File: src/rtl/risc_pkg.sv
// Shared decode-stage constants and the immediate-sequencer state type.
package risc_pkg;
    localparam int IMM_DW   = 24;
    localparam int IMM_BW   = 8;
    localparam int IMM_MAXB = 3;

    typedef enum logic [1:0] {
        IDLE = 2'd0,
        ACC  = 2'd1,
        HOLD = 2'd2
    } imm_st_t;
endpackage

File: src/rtl/imm_prefix_ctrl_if.sv
// Byte-in / operand-out handshake bundle between decode and the immediate sequencer.
interface imm_prefix_ctrl_if;
    logic                         in_valid;
    logic                         in_ready;
    logic [risc_pkg::IMM_BW-1:0]  in_byte;
    logic                         in_more;
    logic                         in_zext;
    logic                         out_valid;
    logic                         out_ready;
    logic [risc_pkg::IMM_DW-1:0]  out_imm;
    logic                         out_err;

    modport master (
        output in_valid, in_byte, in_more, in_zext, out_ready,
        input  in_ready, out_valid, out_imm, out_err
    );
    modport slave (
        input  in_valid, in_byte, in_more, in_zext, out_ready,
        output in_ready, out_valid, out_imm, out_err
    );
endinterface

File: src/rtl/imm_byte_ext.sv
// Widens one immediate byte to operand width, sign- or zero-extended.
module imm_byte_ext
    import risc_pkg::*;
#(
    parameter int DW = IMM_DW,
    parameter int BW = IMM_BW
) (
    input  logic [BW-1:0] data,
    input  logic          zext,
    output logic [DW-1:0] ext
);
    assign ext = zext ? {{(DW-BW){1'b0}}, data}
                      : {{(DW-BW){data[BW-1]}}, data};
endmodule

File: src/rtl/imm_prefix_ctrl.sv
// Assembles MSB-first immediate bytes into one operand and presents it to execute.
module imm_prefix_ctrl
    import risc_pkg::*;
#(
    parameter int DW   = IMM_DW,
    parameter int BW   = IMM_BW,
    parameter int MAXB = IMM_MAXB
) (
    input  logic             clk,
    input  logic             rst,
    input  logic             flush,
    imm_prefix_ctrl_if.slave bus
);
    localparam int CW = $clog2(MAXB + 1);

    imm_st_t       st;
    logic [DW-1:0] acc;
    logic [CW-1:0] cnt;
    logic [DW-1:0] ext;
    logic [DW-1:0] nxt_acc;
    logic [CW-1:0] nxt_cnt;
    logic          accept;
    logic          drain;
    logic          first;
    logic          last;

    imm_byte_ext #(.DW(DW), .BW(BW)) u_ext (
        .data (bus.in_byte),
        .zext (bus.in_zext),
        .ext  (ext)
    );

    // No in_valid term here, so ready never depends on the producer.
    assign bus.in_ready = !flush && (!bus.out_valid || bus.out_ready);
    assign accept       = bus.in_valid && bus.in_ready;
    assign drain        = bus.out_valid && bus.out_ready;

    // Anything not mid-operand starts a fresh operand, including a HOLD drain.
    assign first   = (st != ACC);
    assign nxt_acc = first ? ext : {acc[DW-BW-1:0], bus.in_byte};
    assign nxt_cnt = first ? CW'(1) : cnt + CW'(1);
    assign last    = !bus.in_more || (nxt_cnt == CW'(MAXB));

    always_ff @(posedge clk) begin
        if (rst) begin
            st            <= IDLE;
            acc           <= '0;
            cnt           <= '0;
            bus.out_valid <= 1'b0;
            bus.out_imm   <= '0;
            bus.out_err   <= 1'b0;
        end else if (flush) begin
            st            <= IDLE;
            acc           <= '0;
            cnt           <= '0;
            bus.out_valid <= 1'b0;
            bus.out_imm   <= '0;
            bus.out_err   <= 1'b0;
        end else if (accept) begin
            acc <= nxt_acc;
            if (last) begin
                // Overlength shows up as a third byte still claiming more.
                st            <= HOLD;
                cnt           <= '0;
                bus.out_valid <= 1'b1;
                bus.out_imm   <= nxt_acc;
                bus.out_err   <= bus.in_more;
            end else begin
                st            <= ACC;
                cnt           <= nxt_cnt;
                bus.out_valid <= 1'b0;
                bus.out_err   <= 1'b0;
            end
        end else if (drain) begin
            st            <= IDLE;
            cnt           <= '0;
            bus.out_valid <= 1'b0;
            bus.out_err   <= 1'b0;
        end
    end
endmodule

File: src/flat_wrapper.sv
// flat-port wrapper written by rule: the top's interface ports become plain ports
module imm_prefix_ctrl_flat import risc_pkg::*;
#(
    parameter int DW   = IMM_DW,
    parameter int BW   = IMM_BW,
    parameter int MAXB = IMM_MAXB
)
  (clk, rst, flush, bus_in_valid, bus_in_byte, bus_in_more, bus_in_zext, bus_out_ready, bus_in_ready, bus_out_valid, bus_out_imm, bus_out_err);
  imm_prefix_ctrl_if bus_i ();
  input  logic clk;
  input  logic rst;
  input  logic flush;
  input wire logic [$bits(bus_i.in_valid)-1:0] bus_in_valid;
  input wire logic [$bits(bus_i.in_byte)-1:0] bus_in_byte;
  input wire logic [$bits(bus_i.in_more)-1:0] bus_in_more;
  input wire logic [$bits(bus_i.in_zext)-1:0] bus_in_zext;
  input wire logic [$bits(bus_i.out_ready)-1:0] bus_out_ready;
  output wire logic [$bits(bus_i.in_ready)-1:0] bus_in_ready;
  output wire logic [$bits(bus_i.out_valid)-1:0] bus_out_valid;
  output wire logic [$bits(bus_i.out_imm)-1:0] bus_out_imm;
  output wire logic [$bits(bus_i.out_err)-1:0] bus_out_err;
  assign bus_i.in_valid = bus_in_valid;
  assign bus_i.in_byte = bus_in_byte;
  assign bus_i.in_more = bus_in_more;
  assign bus_i.in_zext = bus_in_zext;
  assign bus_i.out_ready = bus_out_ready;
  assign bus_in_ready = bus_i.in_ready;
  assign bus_out_valid = bus_i.out_valid;
  assign bus_out_imm = bus_i.out_imm;
  assign bus_out_err = bus_i.out_err;
  imm_prefix_ctrl #(.DW(DW), .BW(BW), .MAXB(MAXB)) u_core (.clk(clk), .rst(rst), .flush(flush), .bus(bus_i));
endmodule
File: config.mk
export PLATFORM = asap7
export DESIGN_NAME = imm_prefix_ctrl_flat
export DESIGN_NICKNAME = d
export VERILOG_FILES = /design/src/rtl/risc_pkg.sv /design/src/rtl/imm_prefix_ctrl_if.sv /design/src/rtl/imm_byte_ext.sv /design/src/rtl/imm_prefix_ctrl.sv /design/src/flat_wrapper.sv
export SDC_FILE = /design/constraint.sdc
export NUM_CORES = 1
export LEC_CHECK = 0
export ABC_AREA = 1
export BUFFER_PORTS_ARGS = -buffer_cell BUFx2_ASAP7_75t_R
export CAP_MARGIN = 0
export CELL_PAD_IN_SITES_DETAIL_PLACEMENT = 0
export CELL_PAD_IN_SITES_GLOBAL_PLACEMENT = 2
export CORE_MARGIN = 1.2
export CORE_UTILIZATION = 39
export CORNER = TC
export DETAILED_ROUTE_END_ITERATION = 12
export PLACE_DENSITY = 0.92
export SYNTH_ARGS = -nofsm -noshare
export SYNTH_HDL_FRONTEND = slang
export SYNTH_HIERARCHICAL = 1
export SYNTH_MINIMUM_KEEP_SIZE = 0
export SYNTH_SLANG_ARGS = --single-unit
File: constraint.sdc
# times in ps, capacitances in fF
create_clock -name clk -period 445 [get_ports clk]
set_input_delay 89 -clock clk [delete_from_list [all_inputs] [get_ports clk]]
set_output_delay 89 -clock clk [all_outputs]
set_load 2 [all_outputs]
Yosys cells after proc, flatten, opt, wreduce, memory -nomap -nowiden
Index checks and enable logic that the tools add are counted.
W data, S select, Z words.
{"block": "op_classes", "addsub": 1, "n_lt_le_gt_ge": 0, "shift": 0, "n_mul": 0, "muxes": 13, "bitwise": 0, "n_reduce_logical": 11, "div_mod_pow": 0, "n_eq_ne": 2}
{"cell": "$mux W24", "count": 2}
{"cell": "$mux W2", "count": 6}
{"cell": "$mux W1", "count": 5}
{"cell": "$logic_and A1 B1 Y1", "count": 3}
{"cell": "$logic_not A1 Y1", "count": 3}
{"cell": "$add A2 B1 Y2 const B", "count": 1}
{"cell": "$eq A2 B2 Y1 const B", "count": 1}
{"cell": "$logic_or A1 B1 Y1", "count": 2}
{"cell": "$ne A2 B1 Y1 const B", "count": 1}
{"cell": "$reduce_and A2 Y1", "count": 1}
{"cell": "$reduce_bool A2 Y1", "count": 1}
{"cell": "$reduce_or A2 Y1", "count": 1}
{"block": "totals", "mem_count": 0, "mem_bits_ro": 0, "input_bits": 15, "latch_bits": 0, "ramBits": 0, "regBits": 46, "out_inout_bits": 27, "word_cells": 33}

Logic depth before layout (Yosys ltp)
Gate-level depths: netlist of run 1.
{"block": "depth", "ltp_word": 6, "mapped_depth": 9, "mapped_depth_nobuf": 7}

Modules after synthesis
The synthesis of run 1 kept the hierarchy.
{"mod": "imm_prefix_ctrl", "cells_per_inst": 296, "area_per_inst_um2": 39.089, "seq_area_each_um2": 13.122, "n_inst": 1}
{"mod": "imm_byte_ext", "cells_per_inst": 25, "area_per_inst_um2": 1.881, "seq_area_each_um2": 0.000, "n_inst": 1}

Least setup slack after synthesis of run 1
Ideal clock, no wire load.
{"block": "synth_timing", "path_type": "input port to flip-flop", "start": "input flush", "end": "register u_core/bus.out_imm[13] (netlist name)", "arrival_ps": 229.2, "required_ps": 423.5, "setup_time_ps": 21.5, "path_buffers": 2, "cell_stages": 7, "slack_ps": 194.3, "cell_sequence": "INVx1 > OAI21x1 > NOR2x1 > BUFx3 > BUFx4f > NAND3x1 > AOI21x1"}
{"block": "synth_via", "elab_chain_len": 4, "word_cells_on_any_way": 5, "cone_classes": "5 x reduce/logical"}
{"element": "start, declared", "line": "flat_wrapper.sv:12", "text": "input logic flush;"}
{"element": "$logic_not A1 Y1", "line": "imm_prefix_ctrl.sv:34", "text": "assign bus.in_ready = !flush && (!bus.out_valid || bus.out_ready);"}
{"element": "$logic_and A1 B1 Y1", "line": "imm_prefix_ctrl.sv:34"}
{"element": "$logic_and A1 B1 Y1", "line": "imm_prefix_ctrl.sv:35", "text": "assign accept = bus.in_valid && bus.in_ready;"}
{"element": "$reduce_and A2 Y1 (no line)"}
Several ways; a longest one is shown, not always the timed one.
A chain may end at the register's enable or synchronous reset.

Worst setup path after layout of run 1
{"block": "layout_timing", "start": "register u_core/bus.out_valid (netlist name)", "end": "output bus_out_valid"}
{"element": "end, declared", "line": "flat_wrapper.sv:19", "text": "output wire logic [$bits(bus_i.out_valid)-1:0] bus_out_valid;"}
No word-level cell between the ends.

==> results.md, run 1 <==
* Chip height at 12.6 um
* GP Congestion at 0.519
* FF+latch area at between 10 and 15 um2
* Unrepaired setup endpoints after global routing: false
* Fmax at 3.07 GHz
* # diodes at 0
* Top cell type's share of synthesized area at 32.0%
* R2R setup slack at 128 ps
* Syn_nets at approximately 340
* Final Net Count at 346
* Fin crit period at 325 ps
* Net Sw Frac at between 20% and 30%
* Clock share of power at 28.9%
* Final setup fails at 0
* Post-CTS Hold Buffers at 0
* Yosys cell types at 21
* Antenna-violating nets left at 0
* Share of post-route cells with drive strength above 1 at 25.3%
* Vias in the first global route at 2,379
* Clock sinks at 45
* CP Max Fanout at 14
* DRC viols at 0
* Area occupied by multi-input gates at roughly 22 um2
* CP startpoint kind: flip-flop
* Syn Area/Cell at 0.128 um2
* End-of-flow core utilization at 42.3%
* Max stage delay cell, worst path: DFFHQNx1
* Yosys warns at 34
* Critical path type: reg2out
* Die width at ~13 um
* DR WL/cell at 1.56 um
* Via count at between 2,000 and 2,500
* Final hold violations at 0
* Crit path buf inv count at 2
* First-pass GRT wire length at between 1 and 1.5 mm
* Worst min-delay path endpoint: u_core/cnt[1]
* Status: completed
* Top delay family on crit path: flip-flops
* 1st-pass router iterations at 3
* Largest net degree at the start of global routing at 31
* Clk Latency, worst-skew pair at roughly 55 ps
* Htree depth at 2
* Slew Viols, Final at 0
* Top post-synthesis cells by area: DFFHQNx1, OAI21x1, NOR2x1
* RR Endpoint: u_core/bus.out_imm[13]
* Overflow after GRT at 0
* Sw Pwr at about 70 uW
* CP endpoint kind: output port
* IO buf count at 41
* Count leader, synth: OAI21x1
* DRT iter0 DRCs at 29
* WP data arrival at 236 ps
* Core Box Area at about 100 um2
* Cells along the critical path: INVx5 -> BUFx2
* Logic gate share of total power at between 10% and 20%
* Die ar. at 160 um2
* Largest area contributor in the netlist: DFFHQNx1
* Post-DP HPWL at ~480 um
* Clk_skew at 4.67 ps
* # rows at 37
* CTS buffer count at 5
* Post-synthesis async set-or-reset flop share at 0%
* Worst R2R Path Depth at 5
* Final Cycle Share at 73.1%
* WHS Path Cells at 1
* CP max stage delay at about 100 ps
* Vias per cell at 5.88
* Slew HR at 44.4%
* Postcts setup bufs at 0
* Synthesized instance count at 321
* Post-Route Setup TNS at 0 ps
* Clock transition at path regs at 39 ps
* CTS Buffer Depth at 2
* Synth cell count leaders: OAI21x1, DFFHQNx1, NOR2x1, BUFx2, INVx1
* # fillers at 536
* Clk root buf: BUFx2
* Dpl cells at 398
* Area grow syn2layout at 5.30%
* Initial Util at 40.2%
* CTS tree: done
* M3 WL at 285 um
* Static Leakage at 34.0 nW
* Hold path startpoint: u_core/cnt[1]
* Int Pwr at around 160 uW
* Resized cells post-CTS at 0
* Primary FF master, synth: DFFHQNx1
* Flops & latches, synth at 45
* Post-Syn Area at just over 40 um2
* # IOs at 42
* Post-layout instance count excluding filler cells at 406
* Register area share after synthesis at 32.0%
* Least-Margin Pin Slew at 178 ps
* Max Cap Violations at 0
* Total GRT Usage at 4.95%
* Sequential group share of total power at a little over half
* Final WL at 632 um
* FF-to-FF Start: u_core/st[0]
* Cell Pwr Density at 5410 nW/um2
* CP required at 356 ps
* M4 WL post-DR at 48 um
* M2 wire length at 281 um
* Worst hold path type: reg2reg
* Maximum VDD drop at 1.60 mV
* Crit. path cell count at 2
## layer usage
metal / vias up / track usage (%) / share of wire (%)
M1: 1017 / - / -
M2: 1269 / 11.7 / 44
M3: 79 / 9.31 / 45
M4: 22 / 2.05 / 7.6
M5: 0 / 1.18 / 2.5
M6: 0 / 0 / 0
M7: - / 0 / 0
## layout by cell type (no fill, tap or decap), types with 3 or more instances in the layout
cell / n
INVx2: 3
BUFx3: 6
AND3x1: 20
NAND3x1: 14
NAND2x1: 19
AOI21x1: 15
NOR2x1: 39
INVx1: 32
DFFHQNx1: 45
BUFx2: 46
NOR2x2: 21
OAI21x1: 61
## per-stage QoR
stage          setup slack, ps  area (um2)  hold WS (ps)  power, mW
2_1_floorplan              194        41.0          57.2      0.170
3_3_place_gp               124        42.3          59.6      0.171
3_5_place_dp               118        42.3          60.6      0.172
4_1_cts                    120        43.1          59.1      0.235
5_1_grt                    110        43.1          59.8      0.240
6_report                   120        43.1          59.0      0.233
## cells by family (layout without fill, tap and decap cells)
family                 after synthesis  count (layout)  share of synthesized area, %
AND/OR/NAND/NOR                    116             116                          30.4
buffers and inverters               81              92                          14.8
AO/OA/AOI/OAI                       79              79                          22.7
flip-flops                          45              45                          32.0
## registers in the layout, summed over array words and instances (netlist names)
signal	count
u_core/acc	16
u_core/cnt	2
u_core/bus.out_err	1
u_core/st	1
u_core/bus.out_valid	1
u_core/bus.out_imm	24
## area by class of cell
class / count / share of cell area, %
Inverter: 37 / 4.09
Multi-Input combinational cell: 195 / 50.5
Clock buffer: 8 / 1.86
Sequential cell: 45 / 30.4
Tap cell: 74 / 5.00
Timing Repair Buffer: 47 / 8.14
## power by group through the flow
stage               Clock [mW]  Combinational [mW]  Sequential [mW]
finish                  0.0674              0.0416            0.124
global route            0.0717              0.0439            0.124
CTS                     0.0686              0.0420            0.124
detailed placement           0              0.0420            0.130
global placement             0              0.0416            0.130
floorplan                    0              0.0414            0.129
## worst max path at each step
stage	startpoint	to	slack (ps)
5_1_grt	u_core/bus.out_valid	bus_out_valid	110
6_report	u_core/bus.out_valid	bus_out_valid	120
4_1_cts	u_core/bus.out_valid	bus_out_valid	120
3_3_place_gp	flush	u_core/st[0]	124
2_1_floorplan	flush	u_core/bus.out_imm[13]	194
3_5_place_dp	flush	u_core/st[0]	118
Power figures use the tool's default switching activity.
==> run 2, diff against run 1 <==
ABC_AREA = 0   (was 1)
CORE_UTILIZATION = 36   (was 39)
PLACE_DENSITY = 0.9   (was 0.92)
clock period = 320 ps   (was 445 ps; I/O delays follow)
==> results.md, run 2 <==
* Status: completed
* Static Leakage at 32.2 nW (-5.2%)
* 1st-pass router iterations at 3 (unchanged)
* Post-Syn Area at 32.5 um2 (-21%)
* Unrepaired setup endpoints after global routing: false
* Slew Viols, Final at 0 (unchanged)
* Overflow after GRT at 0 (unchanged)
* Vias per cell at 5.90 (+0.32%)
* Least-Margin Pin Slew at 96.7 ps (-81.2 ps)
* CP endpoint kind: flip-flop
* Share of post-route cells with drive strength above 1 at 39.9% (+15 points)
* Clock transition at path regs at 41 ps (+3 ps)
* Yosys cell types at 21 (unchanged)
* Yosys warns at 34 (unchanged)
* Total GRT Usage at 4.64% (-0.31 points)
* CP Max Fanout at 33 (+19)
* Largest net degree at the start of global routing at 34 (+9.7%)
* Top cell type's share of synthesized area at 40.4% (+8.4 points)
* Flops & latches, synth at 45 (unchanged)
* Primary FF master, synth: DFFHQNx1
* Post-synthesis async set-or-reset flop share at 0% (unchanged)
* Final hold violations at 0 (unchanged)
* Slew HR at 69.8% (+25 points)
* # diodes at 0 (unchanged)
* Final Net Count at 300 (-13%)
* Worst hold path type: in2reg
* Cell Pwr Density at 8160 nW/um2 (+51%)
* Die ar. at 141 um2 (-12%)
* CP required at 365 ps (+9 ps)
* End-of-flow core utilization at 41.2% (-1.2 points)
* Chip height at 11.9 um (-6.0%)
* Syn Area/Cell at 0.120 um2 (-6.2%)
* Post-Route Setup TNS at 0 ps (unchanged)
* Max Cap Violations at 0 (unchanged)
* # rows at 34 (-8.1%)
* Register area share after synthesis at 40.4% (+8.4 points)
* CP startpoint kind: flip-flop
* Post-DP HPWL at 367 um (-23%)
* Syn_nets at 286 (-15%)
* Pre-CTS setup slack at 32.3 ps (-85.4 ps)
* Final Cycle Share at between 80% and 90%
* First-pass GRT wire length at 859 um (-20%)
* Antenna-violating nets left at 0 (unchanged)
* M4 Use GR at 2.91% (+0.85 points)
* Htree depth at 2 (unchanged)
* WP data arrival at 329 ps (+92 ps)
* GRT busiest layer: M2
* WHS Path Cells at 3 (+2)
* Post-CTS Hold Buffers at 0 (unchanged)
* Commonest non-fill, non-tap cell in the layout: BUFx2
* Synth cell count leaders: DFFHQNx1, OA211x2, BUFx2, NAND2x1, INVx1
* Top reg by flops: u_core/bus.out_imm
* Core Box Area at 86.8 um2 (-15%)
* GP Congestion at 0.507 (-2.4%)
* Postcts setup bufs at 0 (unchanged)
* DR WL/cell at 1.46 um (-6.4%)
* Maximum VDD drop at 1.84 mV (+15%)
* FF-to-FF Start: u_core/bus.out_valid
* Max reg flops at 24 (unchanged)
* Clk root buf: BUFx2
* M3 Use GR at 8.71% (-0.60 points)
* R2R setup slack at 36 ps (-92 ps)
* Worst min-delay path endpoint: u_core/cnt[1]
* Clk Latency, worst-skew pair at 55 ps (about the same)
* Initial Util at 37.4% (-2.8 points)
* Resized cells post-CTS at 0 (unchanged)
* Most frequent cells in the layout: BUFx2, DFFHQNx1, OA211x2, NAND2x1, INVx1
* Count leader, synth: DFFHQNx1
* Final setup fails at 0 (unchanged)
* Largest registers: u_core/bus.out_imm: 24 flops, u_core/acc: 16 flops, u_core/cnt: 2 flops
* IO buf count at 41 (unchanged)
* Hold path startpoint: rst
* Via count at 2,088 (-13%)
* CTS tree: done
* Synthesized instance count at 271 (-16%)
* CTS buffer count at 5 (unchanged)
* Largest area contributor in the netlist: DFFHQNx1
* Clock sinks at 45 (unchanged)
* Fin crit period at 284 ps
* Critical path type: reg2reg
* Final WL at 516 um (-18%)
* DRC viols at 0 (unchanged)
* Vias in the first global route at 1,969 (-17%)
* RR Endpoint: u_core/bus.out_imm[11]
* Fmax at 3.52 GHz
* Final Power at 291 uW (+25%)
* Clk_skew at 4.37 ps (-0.300 ps)
* Post-route setup slack at 36.3 ps (-83.4 ps)
* Top post-synthesis cells by area: DFFHQNx1, OA211x2, NAND2x1
* # IOs at 42 (unchanged)
* Die width at 11.9 um (-6.0%)
* Worst R2R Path Depth at 6 (+1)
* DRT iter0 DRCs at 43 (+48%)
* Area grow syn2layout at 10.0%
* Routing usage on M2 at 10.1% (-1.6 points)
* CTS Buffer Depth at 2 (unchanged)
-- run 2: how the worst max path moves through the flow --
stage,from,endpoint,slack (ps),cells after the start
5_1_grt,u_core/bus.out_valid,u_core/bus.out_imm[13],31,6
6_report,u_core/bus.out_valid,u_core/bus.out_imm[11],36,6
2_1_floorplan,u_core/bus.out_valid,u_core/bus.out_imm[20],51,7
3_5_place_dp,bus_out_ready,u_core/bus.out_imm[21],32,7
4_1_cts,u_core/bus.out_valid,u_core/bus.out_imm[21],45,6
3_3_place_gp,bus_out_ready,u_core/bus.out_imm[21],36,7
-- run 2: stage by stage --
stage | std cells | area [um2] | hold WS [ps]
6_report | 354 | 35.7 | 31.3
5_1_grt | 354 | 35.7 | 29.2
2_1_floorplan | 271 | 32.5 | 67.5
3_3_place_gp | 346 | 35.1 | 70.2
4_1_cts | 354 | 35.7 | 30.4
3_5_place_dp | 346 | 35.1 | 70.4
-- run 2: critical path: stages (launching register included) --
cell and delay (ps):
DFFHQNx1 67, NOR2x1 24, OR3x1 40, AO21x2 42
BUFx6f 34, NAND2x1 20, OA211x2 28
-- run 2: report_power, final --
part           internal [mW]  switching, mW  total (mW)
sequential             0.170        0.00297       0.173
combinational         0.0185         0.0206      0.0391
clock                 0.0225         0.0564      0.0788
-- run 2: kinds of logic after synthesis --
family                 share of synthesized area [%]
flip-flops                                      40.4
buffers and inverters                           14.0
AO/OA/AOI/OAI                                   23.7
AND/OR/NAND/NOR                                 21.9
-- run 2: layout make-up --
type	instances	area (um2)
Clock buffer	6	0.437
Clock inverter	2	0.175
Fill cell	462	51.0
Inverter	34	1.52
Multi-Input combinational cell	152	14.8
Sequential cell	45	13.1
Tap cell	68	1.98
Timing Repair Buffer	47	3.69
-- run 2: per-layer routing --
metal | routed length (um) | vias up
M1 | - | 896
M2 | 220 | 1083
M3 | 222 | 88
M4 | 60 | 21
M5 | 12 | 0
M6 | 0 | 0
M7 | 0 | -
==> run 3, diff against run 2 <==
CORE_UTILIZATION = 38   (was 36)
PLACE_DENSITY = 0.94   (was 0.9)
clock period = 350 ps   (was 320 ps; I/O delays follow)
==> results.md, run 3 (same netlist as run 2, synthesis figures left out) <==
* Status: completed
* Htree depth at 2 (unchanged)
* Max reg flops at 24 (unchanged)
* CP startpoint kind: flip-flop
* Core Box Area at 81.8 um2 (-5.7%)
* Static Leakage at 32.1 nW (-0.35%)
* R2R setup slack at 67 ps (+31 ps)
* Dpl cells at 345 (-0.29%)
* Worst R2R Path Depth at 6 (unchanged)
* CTS buffer count at 5 (unchanged)
* Area occupied by multi-input gates at 14.8 um2 (unchanged)
* Clk Latency, worst-skew pair at 53 ps (-2 ps)
* Die width at 11.6 um (-2.1%)
* Post-CTS Hold Buffers at 0 (unchanged)
* Worst min-delay path endpoint: u_core/st[0]
* Area grow syn2layout at 9.61%
* Overflow after GRT at 0 (unchanged)
* Post-layout instance count excluding filler cells at 351 (-0.85%)
* DR WL/cell at 1.40 um (-3.8%)
* # diodes at 0 (unchanged)
* Fmax at 3.53 GHz (+0.21%)
* Final WL at 492 um (-4.7%)
* CP required at 395 ps (+30 ps)
* Slew Viols, Final at 0 (unchanged)
* Chip height at 11.6 um (-2.1%)
* Critical path type: reg2reg
* First-pass GRT wire length at 844 um (-1.7%)
* DRC viols at 0 (unchanged)
* Sequential group share of total power at 59.8% (+0.3 points)
* Top reg by flops: u_core/bus.out_imm
* Commonest non-fill, non-tap cell in the layout: BUFx2
* CTS Buffer Depth at 2 (unchanged)
* Final hold violations at 0 (unchanged)
* Hold path startpoint: rst
* Placed Area at 35.0 um2 (-0.25%)
* Max Cap Violations at 0 (unchanged)
* # IOs at 42 (unchanged)
* Total GRT Usage at 4.64% (about the same)
* Final setup fails at 0 (unchanged)
* Resized cells post-CTS at 0 (unchanged)
* Most frequent cells in the layout: BUFx2, DFFHQNx1, OA211x2, NAND2x1, INVx1
* IO buf count at 41 (unchanged)
* Cell Pwr Density at 7460 nW/um2 (-8.6%)
* Vias per cell at 5.81 (-1.6%)
* Clock transition at path regs at 35 ps (-6 ps)
* Largest net degree at the start of global routing at 36 (+5.9%)
* Share of post-route cells with drive strength above 1 at 39.6% (-0.21 points)
* GP Congestion at 0.505 (-0.22%)
* Clk_skew at 3.91 ps (-0.464 ps)
* Sw Pwr at 65.9 uW (-18%)
* Clock sinks at 45 (unchanged)
* CP Max Fanout at 18 (-45%)
* CP endpoint kind: flip-flop
* # rows at 33 (-2.9%)
* Die ar. at 136 um2 (-4.2%)
* CTS tree: done
* WP data arrival at 328 ps (about the same)
* 1st-pass router iterations at 4 (+1)
* Post-Route Setup TNS at 0 ps (unchanged)
* Fin crit period at 283 ps (-0.582 ps)
* Slew HR at 57.9% (-12 points)
* Clock share of power at 26.8% (-0.3 points)
* Unrepaired setup endpoints after global routing: false
* Antenna-violating nets left at 0 (unchanged)
* Clk root buf: BUFx2
* Final instance area at 35.6 um2 (-0.37%)
* Postcts setup bufs at 0 (unchanged)
* Largest registers: u_core/bus.out_imm: 24 flops, u_core/acc: 16 flops, u_core/cnt: 2 flops
* FF-to-FF Start: u_core/st[0]
* RR Endpoint: u_core/cnt[1]
* Least-Margin Pin Slew at 135 ps (+38.0 ps)
* Final Power at 265 uW (-8.9%)
* FF+latch area at 13.1 um2 (unchanged)
* End-of-flow core utilization at 43.5% (+2.3 points)
* Final Net Count at 301 (+0.33%)
* DRT iter0 DRCs at 108 (+150%)
* Int Pwr at 200 uW (-5.6%)
* Maximum VDD drop at 2.56 mV (+39%)
* WHS Path Cells at 3 (unchanged)
* Worst hold path type: in2reg
* Vias in the first global route at 1,953 (-0.81%)
* Net Sw Frac at 24.8% (-2.6 points)
* Initial Util at 39.7% (+2.3 points)
* Post-DP HPWL at 360 um (-2.0%)
* Final Cycle Share at 80.9% (-7.8 points)
* Logic gate share of total power at 13.4% (about the same)
* Via count at 2,038 (-2.4%)
* # fillers at 442 (-4.3%)
run 3: critical path, stage by stage, from the launching register on:
cell and delay [ps]:
DFFHQNx1 64, INVx1 41, NAND2x1 39, BUFx3 48, OR5x1 52, OA21x2 20, NOR2x1 10
run 3: power by group through the flow:
stage	sequential (mW)	combinational (mW)	clock [mW]
after floorplan	0.165	0.0324	0
after global placement	0.166	0.0357	0
after detailed placement	0.166	0.0357	0
after CTS	0.159	0.0359	0.0728
after global routing	0.159	0.0380	0.0764
final	0.159	0.0355	0.0712
run 3: final cells by class:
type	instances	area share [%]
well taps	66	5.41
inverters	34	4.26
multi-input cells	152	41.6
flip-flops and latches	45	36.9
clock buffers	6	1.60
repair buffers	48	10.3
run 3: per-layer routing:
layer / track usage [%] / routed length, um / vias to the layer above
M1: - / - / 896
M2: 11.2 / 223 / 1033
M3: 7.91 / 202 / 93
M4: 2.71 / 54 / 16
M5: 1.12 / 11 / 0
M6: 0 / 0 / 0
M7: 0 / 0 / -
run 3: per-stage QoR:
step / hold slack, ps / setup WS [ps]
2_1_floorplan: 67.5 / 80.9
3_3_place_gp: 69.9 / 54.6
3_5_place_dp: 70.3 / 50.8
4_1_cts: 41.4 / 66.0
5_1_grt: 40.8 / 53.2
6_report: 42.4 / 66.8
run 3: worst max path at each step:
stage                          from                     end  slack, ps
3_3_place_gp          bus_out_ready  u_core/bus.out_imm[19]         55
3_5_place_dp          bus_out_ready  u_core/bus.out_imm[18]         51
5_1_grt                u_core/st[0]           u_core/cnt[1]         53
6_report               u_core/st[0]           u_core/cnt[1]         67
2_1_floorplan  u_core/bus.out_valid  u_core/bus.out_imm[20]         81
4_1_cts                u_core/st[0]           u_core/cnt[1]         66
